`src/rtl/hex_display_scanner.sv`:
```
// Time-multiplexed hex display driver: scans NUM_DIGITS common-anode 7-segment digits
// with frame-synchronous value load, leading-zero blanking, per-digit blink and decimal points.
module hex_display_scanner #(
  parameter int unsigned NUM_DIGITS = 4,
  parameter int unsigned SCAN_DIV   = 50000,
  parameter int unsigned BLINK_DIV  = 12500000
) (
  input  logic                      CLOCK_50,
  input  logic                      RESET,
  input  logic [4*NUM_DIGITS-1:0]   VALUE,
  input  logic                      LOAD,
  input  logic                      LZ_EN,
  input  logic [NUM_DIGITS-1:0]     BLINK_MASK,
  input  logic [NUM_DIGITS-1:0]     DP,
  output logic [0:6]                SEG,
  output logic                      SEG_DP,
  output logic [NUM_DIGITS-1:0]     DIG,
  output logic                      FRAME,
  output logic                      LOAD_PEND
);

  localparam int unsigned VAL_W   = 4 * NUM_DIGITS;
  localparam int unsigned SCAN_W  = $clog2(SCAN_DIV);
  localparam int unsigned BLINK_W = $clog2(BLINK_DIV);
  localparam int unsigned IDX_W   = $clog2(NUM_DIGITS);

  localparam logic [SCAN_W-1:0]  SCAN_LAST  = SCAN_W'(SCAN_DIV - 1);
  localparam logic [BLINK_W-1:0] BLINK_LAST = BLINK_W'(BLINK_DIV - 1);
  localparam logic [IDX_W-1:0]   IDX_LAST   = IDX_W'(NUM_DIGITS - 1);
  localparam logic [6:0]         SEG_BLANK  = 7'b1111111;

  logic [SCAN_W-1:0]     r_scan_cnt;
  logic [IDX_W-1:0]      r_idx;
  logic [BLINK_W-1:0]    r_blink_cnt;
  logic                  r_blink_on;
  logic [VAL_W-1:0]      r_pend;
  logic [VAL_W-1:0]      r_disp;
  logic                  r_load_pend;
  logic [0:6]            r_seg;
  logic                  r_seg_dp;
  logic [NUM_DIGITS-1:0] r_dig;

  logic                  w_tick;
  logic                  w_frame;
  logic [3:0]            w_nib;
  logic                  w_lz_blank;
  logic                  w_blink_bit;
  logic                  w_dp_bit;
  logic                  w_blink_off;

  // Active-low a..g pattern, bit 6 = segment a.
  function automatic logic [6:0] f_decode(input logic [3:0] nib);
    logic [6:0] seg;
    case (nib)
      4'h0:    seg = 7'b0000001;
      4'h1:    seg = 7'b1001111;
      4'h2:    seg = 7'b0010010;
      4'h3:    seg = 7'b0000110;
      4'h4:    seg = 7'b1001100;
      4'h5:    seg = 7'b0100100;
      4'h6:    seg = 7'b0100000;
      4'h7:    seg = 7'b0001111;
      4'h8:    seg = 7'b0000000;
      4'h9:    seg = 7'b0000100;
      4'hA:    seg = 7'b0001000;
      4'hB:    seg = 7'b1100000;
      4'hC:    seg = 7'b0110001;
      4'hD:    seg = 7'b1000010;
      4'hE:    seg = 7'b0110000;
      default: seg = 7'b0111000;
    endcase
    return seg;
  endfunction

  assign w_tick  = (r_scan_cnt == SCAN_LAST);
  assign w_frame = w_tick && (r_idx == IDX_LAST);

  // Digit dwell counter and scan index.
  always_ff @(posedge CLOCK_50 or posedge RESET) begin
    if (RESET) begin
      r_scan_cnt <= '0;
      r_idx      <= '0;
    end else if (w_tick) begin
      r_scan_cnt <= '0;
      r_idx      <= (r_idx == IDX_LAST) ? '0 : r_idx + IDX_W'(1);
    end else begin
      r_scan_cnt <= r_scan_cnt + SCAN_W'(1);
    end
  end

  // Free-running blink half-period counter; phase starts ON.
  always_ff @(posedge CLOCK_50 or posedge RESET) begin
    if (RESET) begin
      r_blink_cnt <= '0;
      r_blink_on  <= 1'b1;
    end else if (r_blink_cnt == BLINK_LAST) begin
      r_blink_cnt <= '0;
      r_blink_on  <= ~r_blink_on;
    end else begin
      r_blink_cnt <= r_blink_cnt + BLINK_W'(1);
    end
  end

  // Double buffer: a load landing on the frame cycle still promotes the older pending value.
  always_ff @(posedge CLOCK_50 or posedge RESET) begin
    if (RESET) begin
      r_pend      <= '0;
      r_disp      <= '0;
      r_load_pend <= 1'b0;
    end else begin
      if (w_frame && r_load_pend) begin
        r_disp <= r_pend;
      end
      if (LOAD) begin
        r_pend      <= VALUE;
        r_load_pend <= 1'b1;
      end else if (w_frame) begin
        r_load_pend <= 1'b0;
      end
    end
  end

  // Select the current digit and work out whether every digit from it upward is zero.
  always_comb begin
    logic zero_above;
    zero_above  = 1'b1;
    w_nib       = 4'h0;
    w_lz_blank  = 1'b0;
    w_blink_bit = 1'b0;
    w_dp_bit    = 1'b0;
    for (int i = NUM_DIGITS - 1; i >= 0; i--) begin
      zero_above = zero_above && (r_disp[4*i +: 4] == 4'h0);
      if (r_idx == IDX_W'(i)) begin
        w_nib       = r_disp[4*i +: 4];
        w_lz_blank  = LZ_EN && zero_above && (i != 0);
        w_blink_bit = BLINK_MASK[i];
        w_dp_bit    = DP[i];
      end
    end
  end

  assign w_blink_off = ~r_blink_on & w_blink_bit;

  // Pin drivers, one cycle behind the scan index.
  always_ff @(posedge CLOCK_50 or posedge RESET) begin
    if (RESET) begin
      r_seg    <= SEG_BLANK;
      r_seg_dp <= 1'b1;
      r_dig    <= '1;
    end else begin
      r_seg    <= (w_lz_blank || w_blink_off) ? SEG_BLANK : f_decode(w_nib);
      r_seg_dp <= w_blink_off | ~w_dp_bit;
      r_dig    <= ~(NUM_DIGITS'(1) << r_idx);
    end
  end

  assign SEG       = r_seg;
  assign SEG_DP    = r_seg_dp;
  assign DIG       = r_dig;
  assign FRAME     = w_frame;
  assign LOAD_PEND = r_load_pend;

endmodule

```
`config.mk`:
```
export PLATFORM = ihp-sg13g2
export DESIGN_NAME = hex_display_scanner
export DESIGN_NICKNAME = d
export VERILOG_FILES = /design/src/rtl/hex_display_scanner.sv
export SDC_FILE = /design/constraint.sdc
export NUM_CORES = 1
export LEC_CHECK = 0
export BUFFER_PORTS_ARGS = -buffer_cell sg13g2_buf_2
export CORE_MARGIN = 20
export CORE_UTILIZATION = 45
export CTS_CLUSTER_SIZE = 8
export DETAILED_ROUTE_END_ITERATION = 8
export PLACE_DENSITY = 0.68
export SYNTH_ARGS = -nofsm -noshare
export SYNTH_HDL_FRONTEND = slang
export SYNTH_SLANG_ARGS = --single-unit
```
`constraint.sdc`:
```
create_clock -name CLOCK_50 -period 2.1 [get_ports CLOCK_50]
set_input_delay 0.525 -clock CLOCK_50 [delete_from_list [all_inputs] [get_ports CLOCK_50]]
set_output_delay 0.525 -clock CLOCK_50 [all_outputs]
set_load 0.03 [all_outputs]
```
==> summary.md, run 1 <==
| Metric | Value |
|---|---|
| Ports | `42` |
| Reg area | `4311 µm²` |
| Leak Pwr | `493.1 nW` |
| Max Clock Freq | `0.5606 GHz` |
| Worst-margin pin slew | `436.3 ps` |
| Mapped cell area | `7267 µm²` |
| #FFs+latches synth | `88` |
| Detailed Routing Iterations Pass 1 | `4` |
| Mean number of vias per cell | `6.055` |
| Fillers | `823` |
| Crit-path cells | `nor2b_1, nand4_1, nor3_2, and2_1, buf_2` |
| Die width | `167.1 µm` |
| Vias in the first global route | `2,775` |
| Metal4 routed WL | `36 µm` |
| Max FO, Critical Path | `4` |
| Final setup violation count | `0` |
| Clock transition at path regs | `40 ps` |
| Diode count | `0` |
| Arr. time, crit path | `1260 ps` |
| Status | `finished with violations` |
| Wl on Metal2 | `5532 µm` |
| Violated checks | `fanout limit` |
| Metal3 wire length | `4662 µm` |
| DRT iter0 DRCs | `60` |
| Mapped Cells | `337` |
| Footprint of the multi-input gates | `2698 µm²` |
| N_taps | `0` |
| CP max-delay cell | `dfrbpq_1` |
| Core area | `15,330 µm²` |
| Setup TNS | `0 ps` |
| Setup Skew | `6.455 ps` |
| VDD IR max | `3.745 mV` |
| Max-fanout violation count | `1` |
| Sequential share of the synthesized area | `59.33%` |
| Max cap viols | `0` |
| Cell Rows | `32` |
| Setup CP Type | `flop to output port` |
| Initial Util | `47.41%` |
| CTS tree | `built` |
| Synthesis Warnings | `1` |
| Post-Syn Nets | `365` |
| Clock latency on the worst-skew pair | `330 ps` |
| Layout Nets | `442` |
| RD Place Congestion | `0.5049` |
| Layout cell share with drive strength beyond 1 | `16.90%` |
| WL/cell | `24.36 µm` |
| Cell family with most CP delay | `simple AND/OR/NAND/NOR gates` |
| DRC | `0` |
| Ratio of final minimum period to clock period | `84.95%` |
| Crit path required time | `1570 ps` |
| DRT antenna net count | `0` |
| Hold Crit Class | `flop to flop` |
| PD cells | `408.2 nW/µm²` |
| # clock sinks | `88` |
| Max-slew headroom | `82.60%` |
| First-pass GRT wire length | `17,250 µm` |
| Largest stage delay, worst path | `210 ps` |
| Die Area | `27,910 µm²` |
| CTS Buf Count | `17` |
| Pwr Total | `3.333 mW` |
| Post-CTS setup repair buffer count | `0` |
| Element type at the critical path start | `flop` |
| H-tree depth | `4` |
| Total GRT Usage | `5.289%` |
| CTS Buffer Depth | `2` |
| Syn_area_per_cell | `21.56 µm²` |
| Final slew viol count | `0` |
| Synth Flop Type | `dfrbpq_1` |
| Root buf cell | `buf_4` |
| Routed Wire Length | `10,230 µm` |
| Resize count post-CTS | `0` |
| Period minus WS final | `1784 ps` |
| Distinct cells, synth | `29` |
| Final Hold Fails | `0` |
| Unrepaired setup endpoints after global routing | `no` |
| Largest net degree at the start of global routing | `17` |
| Post-DP HPWL | `7841 µm` |
| Critical Path End Type | `output port` |
| Cts hold-fix bufs | `0` |
| GR Overflow Total | `0` |
| Bufs and invs on worst path | `1` |
| Area delta synth->final | `12.36%` |
| Die Height | `167.1 µm` |
| Antenna violations before repair | `0` |
| Vias | `2,543` |
| Input/output buffers | `41` |
[synthesized netlist by cell type (6+ instances only)]
library cell,number,area share [%]
nand2_1,15,1.5
xnor2_1,29,5.8
inv_1,26,1.9
dfrbpq_1,88,59
mux4_1,6,3.1
mux2_2,6,1.6
xor2_1,13,2.6
nor2_1,34,3.4
o21ai_1,6,0.75
buf_1,7,0.70
nand4_1,9,1.3
and2_1,9,1.1
nor4_1,9,1.3
nand3_1,14,1.7
mux2_1,28,7.0
[final timing paths]
kind | slack, ps | startpoint | depth (start not counted) | end
min | 290 | r_scan_cnt[3]$_DFF_PP0_ | 1 | r_scan_cnt[3]$_DFF_PP0_
max | 320 | r_scan_cnt[6]$_DFF_PP0_ | 5 | FRAME
min in group asynchronous | 450 | RESET | 2 | r_blink_cnt[3]$_DFF_PP0_
min reg2reg | 290 | r_scan_cnt[3]$_DFF_PP0_ | 1 | r_scan_cnt[3]$_DFF_PP0_
max in group asynchronous | 1130 | RESET | 4 | r_pend[5]$_DFFE_PP0P_
max reg2reg | 550 | r_idx[0]$_DFFE_PP0P_ | 7 | SEG[3]$_DFF_PP1_
[registers in the layout, indices dropped and copies added (netlist names)]
name	flops
r_blink_cnt	24
r_disp	16
r_pend	16
r_scan_cnt	16
SEG	7
DIG	4
r_idx	2
LOAD_PEND	1
SEG_DP	1
r_blink_on	1
[layout by cell type, fill, tap and decap left out, drive strengths merged]
cell type and n:
a21oi 1, a221oi 5, a22oi 1, and2 9
and4 3, buf 86, dfrbpq 88, inv 34
mux2 34, mux4 6, nand2 15, nand2b 5
nand3 14, nand3b 2, nand4 9, nor2 34
nor2b 5, nor3 7, nor4 12, o21ai 6
or2 1, or3 1, xnor2 29, xor2 13
[area by class of cell]
type | count | share of cell area, %
clock buffers | 17 | 4.800
clock inverters | 8 | 0.5333
inverters | 26 | 1.756
multi-input cells | 212 | 33.04
flip-flops and latches | 88 | 52.80
repair buffers | 69 | 7.067
[kinds of logic after synthesis]
family / share of synthesized area (%)
mux: 11.79
flops: 59.33
buf+inv: 3.546
simple gates: 14.93
compound gates: 2.022
xor+xnor: 8.390
[stage by stage]
| step | area (µm²) | util (%) | setup slack (ps) | std cells | hold slack (ps) |
|---|---|---|---|---|---|
| global placement | 7729 | 50.43 | 639.1 | 395 | 279.7 |
| finish | 8165 | 53.27 | 316.1 | 420 | 294.0 |
| floorplan | 7268 | - | 599.6 | 337 | 255.9 |
| detailed placement | 7729 | 50.43 | 579.2 | 395 | 280.5 |
| global route | 8165 | 53.27 | 182.5 | 420 | 312.8 |
| CTS | 8165 | 53.27 | 308.1 | 420 | 296.9 |
[per-layer routing]
metal | track usage (%) | vias to the layer above | share of wire (%)
Metal5 | 0 | - | 0
Metal1 | - | 1394 | -
Metal3 | 8.674 | 11 | 46
Metal4 | 0 | 0 | 0.35
Metal2 | 12.98 | 1138 | 54
[worst reg2reg max path: stages (launching register included)]
cell and delay, ps:
dfrbpq_1 310, buf_1 230, mux4_1 280, buf_1 150
nor2_1 190, a221oi_1 130, a21oi_1 80, nor2_1 40
[power breakdown]
| part | internal, mW | total, mW | switching [mW] |
|---|---|---|---|
| Sequential | 2.25 | 2.26 | 0.0105 |
| Clock | 0.585 | 0.996 | 0.410 |
| Combinational | 0.0380 | 0.0723 | 0.0343 |
| Total | 2.88 | 3.33 | 0.455 |
Power figures use the tool's default switching activity.
==> run 2: changes to the inputs <==
ABC_AREA = 1   (was not set)
PLACE_DENSITY = 0.66   (was 0.68)
clock period = 1.7 ns   (was 2.1 ns; I/O delays follow)
==> run 2 against run 1 <==
- the run still ends with fanout limit unresolved
- sequential power rose by 23%
- hold slack got worse by 40 ps
- final cell count rose by 28%
- global-route usage rose by 0.41 points
- clock skew fell by 1.5 ps
- sequential share of layout area fell by 1.3 points
- total power rose by 23%
- first-iteration DRC count rose by 130%
- core utilization rose by 1.8 points
- highest routed layer unchanged
==> summary.md, run 2 <==
| Metric | Value |
|---|---|
| Synth top cells by count | `dfrbpq_1, inv_1, nand2_1, nor2_1, o21ai_1` |
| Setup Skew | `4.977 ps` |
| Root buf cell | `buf_4` |
| Final setup violation count | `0` |
| Placed cell area | `7764 µm²` |
| Distinct cells, synth | `26` |
| DRC | `0` |
| Simple-gate share of the synthesized area | `21.27%` |
| Largest family of logic cells by synthesized area | `simple AND/OR/NAND/NOR gates` |
| Mean number of vias per cell | `5.622` |
| Diode count | `0` |
| Most common cell in the netlist | `dfrbpq_1` |
| Util after Layout | `55.09%` |
| Most flops, register | `r_blink_cnt` |
| Total GRT Usage | `5.698%` |
| Mapped cell area | `7176 µm²` |
| Clock latency on the worst-skew pair | `330 ps` |
| Max cap viols | `0` |
| CTS tree | `built` |
| Status | `finished with violations` |
| Mapped Cells | `428` |
| Hold Crit Class | `input port to flop` |
| Input/output buffers | `41` |
| Fillers | `837` |
| Ratio of final minimum period to clock period | `95.32%` |
| Worst path most repeated cell | `nand2_2` |
| Max Clock Freq | `0.6171 GHz` |
| Worst-margin pin slew | `314.3 ps` |
| HP Start | `VALUE[5]` |
| Post-synthesis mux area share | `0%` |
| Wl on Metal2 | `5863 µm` |
| Clock transition at path regs | `30 ps` |
| Worst R2R Setup Slack | `130 ps` |
| Leak Pwr | `466.9 nW` |
| Crit path required time | `1270 ps` |
| DRT iter0 DRCs | `140` |
| Vias | `3,030` |
| Share of the synthesized area in the top cell type | `60.08%` |
| H-tree depth | `4` |
| CP max-delay cell | `dfrbpq_2` |
| Layout cell share with drive strength beyond 1 | `16.51%` |
| Ranking of synthesized cells by area | `dfrbpq_1, inv_1, nand2_1` |
| Detailed Routing Iterations Pass 1 | `4` |
| Synthesis Warnings | `1` |
| Final Hold Fails | `0` |
| Post-Syn Nets | `456` |
| Die width | `166.3 µm` |
| CTS Buffer Depth | `2` |
| Period minus WS final | `1620 ps` |
| Critical Path End Type | `output port` |
| Initial Util | `47.17%` |
| Post-DP HPWL | `8652 µm` |
| RD Place Congestion | `0.5133` |
| CP Depth | `8` |
| Core area | `15,210 µm²` |
| Element type at the critical path start | `flop` |
| Max FO, Critical Path | `3` |
| RR Startpoint | `r_scan_cnt[1]$_DFF_PP0_` |
| Most common cell after layout, fill and taps aside | `dfrbpq_1` |
| Largest stage delay, worst path | `190 ps` |
| First-pass GRT wire length | `18,550 µm` |
| Cell Rows | `32` |
| Most frequent cells in the layout | `dfrbpq_1, inv_1, nand2_1` |
| Final slew viol count | `0` |
| Register-to-Register Path Depth | `13` |
| WL/cell | `20.71 µm` |
| PD cells | `490.5 nW/µm²` |
| Die Area | `27,650 µm²` |
| Violated checks | `fanout limit` |
| Vias in the first global route | `3,150` |
| Sequential share of the synthesized area | `60.08%` |
| Post-route cell area | `8381 µm²` |
| Max FFs per register | `24` |
| Synth Flop Type | `dfrbpq_1` |
| Compound-Gate Fraction of Synth Area | `8.037%` |
| Largest area contributor in the netlist | `dfrbpq_1` |
| N_taps | `0` |
| GR Overflow Total | `0` |
| Arr. time, crit path | `1200 ps` |
| Crit-path cells | `nand2_2, nor2b_2, nand2_2, inv_2, nand4_1, buf_1, nor2_1, buf_2` |
| Layout Nets | `561` |
| Antenna violations before repair | `0` |
| Cell family with most CP delay | `simple AND/OR/NAND/NOR gates` |
| Hold path depth | `3` |
| R2R Path End | `r_scan_cnt[15]$_DFF_PP0_` |
| XOR/XNOR Fraction of Synth Area | `3.843%` |
| VDD IR max | `9.413 mV` |
| Setup CP Type | `flop to output port` |
| Ports | `42` |
| CTS Buf Count | `17` |
| Largest net degree at the start of global routing | `17` |
| #FFs+latches synth | `88` |
| Syn_area_per_cell | `16.77 µm²` |
| Max-fanout violation count | `1` |
| DRT antenna net count | `0` |
| Bufs and invs on worst path | `3` |
| Metal4 routed WL | `210 µm` |
| Worst Hold End | `r_pend[5]$_DFFE_PP0P_` |
| Routed Wire Length | `11,160 µm` |
| Metal3 wire length | `5090 µm` |
| Unrepaired setup endpoints after global routing | `yes` |
| Max-slew headroom | `87.46%` |
| Area delta synth->final | `16.79%` |
| Die Height | `166.3 µm` |
| # clock sinks | `88` |
-- run 2: repair_timing --
| action | 4_1_cts | 5_1_grt |
|---|---|---|
| resized for setup | 2 | 12 |
| pin swaps | 1 | 3 |
| setup buffers | 9 | 9 |
| setup endpoints to repair | 1 | 11 |
| hold buffers | 0 | 0 |
-- run 2: cells by family after synthesis --
group,count (synthesis)
simple gates,174
xor+xnor,19
compound gates,61
buf+inv,86
flops,88
-- run 2: final cells by class --
cell class | count | area (µm²) | area share, %
inverter | 76 | 420.9 | 5.023
multi-input combinational | 254 | 2415 | 28.82
timing repair buffer | 96 | 791.1 | 9.439
clock buffer | 17 | 391.9 | 4.676
sequential | 88 | 4318 | 51.53
clock inverter | 8 | 43.55 | 0.5196
-- run 2: worst max-delay path by stage --
stage,from,endpoint,slack [ps]
CTS,r_scan_cnt[0]$_DFF_PP0_,FRAME,20
floorplan,r_blink_cnt[0]$_DFF_PP0_,r_blink_cnt[20]$_DFF_PP0_,80
global route,r_scan_cnt[0]$_DFF_PP0_,FRAME,-40
global placement,r_scan_cnt[0]$_DFF_PP0_,r_scan_cnt[15]$_DFF_PP0_,150
detailed placement,r_scan_cnt[0]$_DFF_PP0_,r_scan_cnt[15]$_DFF_PP0_,50
finish,r_scan_cnt[1]$_DFF_PP0_,FRAME,80
-- run 2: power by group --
group	switching, mW	internal [mW]	total [mW]
Combinational	0.0598	0.0366	0.0965
Clock	0.501	0.723	1.22
Sequential	0.00454	2.78	2.79
Total	0.566	3.54	4.11
-- run 2: worst min-delay path, delay by kind of cell --
| family | cells | cell delay, ps |
|---|---|---|
| and+or+nand+nor | 1 | 30 |
| AOI/OAI and AO/OA | 1 | 40 |
| buffers and inverters | 1 | 60 |
-- run 2: metal layers --
layer   up-vias  global-route usage [%]  share of wire (%)
Metal4        0                       0                1.9
Metal2     1321                   13.88                 53
Metal5        -                       0                  0
Metal3       37                   9.408                 46
Metal1     1672                       -                  -
-- run 2: through the flow --
| step | std cells | power [mW] | TNS (ps) | hold slack [ps] | setup slack (ps) |
|---|---|---|---|---|---|
| 6_report | 539 | 4.110 | 0 | 254.1 | 79.59 |
| 5_1_grt | 539 | 4.228 | -38.54 | 233.6 | -35.46 |
| 4_1_cts | 531 | 4.145 | 0 | 243.2 | 21.81 |
| 3_5_place_dp | 497 | 2.914 | 0 | 260.8 | 54.86 |
| 3_3_place_gp | 496 | 2.910 | 0 | 259.2 | 151.6 |
| 2_1_floorplan | 428 | 2.867 | 0 | 247.8 | 79.13 |
==> run 3: changes to the inputs <==
PLACE_DENSITY = 0.68   (was 0.66)
clock period = 1.4 ns   (was 1.7 ns; I/O delays follow)
==> run 3 against run 2 <==
- the flow finishes with violations (fanout limit, setup timing)
- die area stayed put
- non-clock buffer count up 29
- clock-buffer cell count grew 7
- critical path depth unchanged
- via count grew 4.2%
- highest routed layer is now Metal5
- sequential share of layout area decreased by 2.3 points
- routed wire length increased by 3.4%
- clock skew is 3.3 ps higher
- sequential power is 22% higher
- first-iteration DRC count shrank 1.4%
- core utilization increased by 2.6 points
- worst setup slack worse by 260 ps
==> summary.md, run 3 (synthesis results as in run 2) <==
| Metric | Value |
|---|---|
| Mean number of vias per cell | `5.492` |
| Antenna violations before repair | `0` |
| CTS Buf Count | `17` |
| Cell Rows | `32` |
| Status | `finished with violations` |
| R2R Path End | `r_scan_cnt[13]$_DFF_PP0_` |
| Layout cell share with drive strength beyond 1 | `20.17%` |
| Routed Wire Length | `11,540 µm` |
| CTS tree | `built` |
| Final setup violation count | `7` |
| Util after Layout | `57.72%` |
| Layout Nets | `590` |
| RD Place Congestion | `0.5127` |
| Hold path depth | `3` |
| Setup CP Type | `flop to output port` |
| Violated checks | `fanout limit, setup timing` |
| Max Clock Freq | `0.6321 GHz` |
| Placed cell area | `7920 µm²` |
| N_taps | `0` |
| Most common cell after layout, fill and taps aside | `dfrbpq_1` |
| Post-route cell area | `8780 µm²` |
| Max cap viols | `0` |
| Core area | `15,210 µm²` |
| Ratio of final minimum period to clock period | `113.0%` |
| Period minus WS final | `1582 ps` |
| Arr. time, crit path | `1230 ps` |
| Max-fanout violation count | `1` |
| Die Area | `27,650 µm²` |
| Die width | `166.3 µm` |
| Non-filler cells, final | `575` |
| Initial Util | `47.17%` |
| # clock sinks | `88` |
| Post-DP HPWL | `8384 µm` |
| Crit path required time | `1050 ps` |
| Final Hold Fails | `0` |
| Diode count | `0` |
| Largest stage delay, worst path | `190 ps` |
| DRT antenna net count | `0` |
| Ports | `42` |
| Vias | `3,158` |
| DRC | `0` |
| H-tree depth | `4` |
| Worst slack at placement | `-39.42 ps` |
| Vias in the first global route | `3,178` |
| Max FFs per register | `24` |
| Final slew viol count | `0` |
| Largest net degree at the start of global routing | `17` |
| Bufs and invs on worst path | `3` |
| Inst Count DP | `509` |
| VDD IR max | `12.22 mV` |
| PD cells | `581.2 nW/µm²` |
| Input/output buffers | `41` |
| Die Height | `166.3 µm` |
| Area delta synth->final | `22.35%` |
| Cell family with most CP delay | `simple AND/OR/NAND/NOR gates` |
| Critical Path End Type | `output port` |
| CP max-delay cell | `dfrbpq_2` |
| Most flops, register | `r_blink_cnt` |
| GR Overflow Total | `0` |
| Total GRT Usage | `5.804%` |
| Root buf cell | `buf_4` |
| Max FO, Critical Path | `2` |
| Register-to-Register Path Depth | `15` |
| Worst Hold End | `r_pend[10]$_DFFE_PP0P_` |
| WL/cell | `20.07 µm` |
| Worst R2R Setup Slack | `-150 ps` |
| Final WS setup | `-181.9 ps` |
| RR Startpoint | `r_scan_cnt[0]$_DFF_PP0_` |
| Clock latency on the worst-skew pair | `340 ps` |
| Clock transition at path regs | `40 ps` |
| DRT iter0 DRCs | `138` |
| Leak Pwr | `446.4 nW` |
| Most frequent cells in the layout | `dfrbpq_1, inv_1, buf_1` |
| Worst-margin pin slew | `248.0 ps` |
| HP Start | `VALUE[10]` |
| CTS Buffer Depth | `2` |
| Detailed Routing Iterations Pass 1 | `4` |
| Element type at the critical path start | `flop` |
| Hold Crit Class | `input port to flop` |
| Setup Skew | `8.248 ps` |
| Crit-path cells | `nand2_2, nor2b_2, nand2_2, buf_2, inv_2, nand4_1, nor2_1, buf_2` |
| First-pass GRT wire length | `18,750 µm` |
| Unrepaired setup endpoints after global routing | `yes` |
| Max-slew headroom | `90.11%` |
-- run 3: changes by cell type in the layout (fill, tap and decap cells not counted), moves of 2 or more --
| cell | before | now |
|---|---|---|
| buf_2 | 44 | 52 |
| nand2_1 | 55 | 53 |
| nor3_1 | 24 | 20 |
| nand2_2 | 3 | 5 |
| buf_1 | 50 | 75 |
| a21oi_2 | 0 | 2 |
| nor2_2 | 3 | 9 |
| nor3_2 | 6 | 10 |
| a21oi_1 | 13 | 11 |
| nor2_1 | 39 | 33 |
| buf_8 | 16 | 19 |
-- run 3: per-layer routing --
metal | vias up | track usage, % | wire length, µm
Metal1 | 1734 | - | -
Metal2 | 1352 | 14.58 | 6122
Metal3 | 70 | 9.246 | 5043
Metal4 | 2 | 0 | 364
Metal5 | - | 0 | 8
-- run 3: worst reg2reg max path, stage delays in order, from the launching register on --
cell      delay (ps)
dfrbpq_2         190
nand2_2           60
nor2b_2           60
nand2_2           50
buf_1             70
buf_2             70
nor2_2            50
nand3_1          110
nor3_2           150
nand2_2           80
inv_2             40
nand3_1          140
buf_2            140
nor2_2            70
buf_1             80
xnor2_1           80
-- run 3: cell type report --
type                            count  area, µm²
Fill cell                         829       6432
Clock buffer                       24      442.7
Inverter                           76      422.8
Multi-Input combinational cell    254       2488
Timing Repair Buffer              125       1065
Sequential cell                    88       4318
Clock inverter                      8      43.55
-- run 3: worst max-delay path by stage --
stage	to	slack [ps]	depth (start not counted)	from
finish	FRAME	-180	8	r_scan_cnt[0]$_DFF_PP0_
global route	FRAME	-290	8	r_scan_cnt[1]$_DFF_PP0_
CTS	FRAME	-180	8	r_scan_cnt[1]$_DFF_PP0_
detailed placement	r_scan_cnt[14]$_DFF_PP0_	-40	13	r_scan_cnt[0]$_DFF_PP0_
global placement	r_scan_cnt[14]$_DFF_PP0_	20	13	r_scan_cnt[0]$_DFF_PP0_
floorplan	r_blink_cnt[20]$_DFF_PP0_	-210	10	r_blink_cnt[1]$_DFF_PP0_
-- run 3: report_power, final --
part	internal (mW)	switching, mW
combinational	0.0483	0.0723
sequential	3.38	0.00565
clock	0.936	0.659
-- run 3: metrics by stage --
stage               power (mW)  setup TNS (ps)  hold WS (ps)
floorplan                3.485           -1326         245.0
global placement         3.541               0         272.6
detailed placement       3.545          -39.42         276.0
CTS                      5.149          -321.6         155.2
global route             5.251           -2404         145.1
finish                   5.103          -849.8         171.8
-- run 3: repair_timing --
item,in CTS,in global routing
endpoints found under the setup margin,3,34
hold buffers,0,0
setup buffers,26,12
pin swaps,8,12
gates resized for setup,5,24
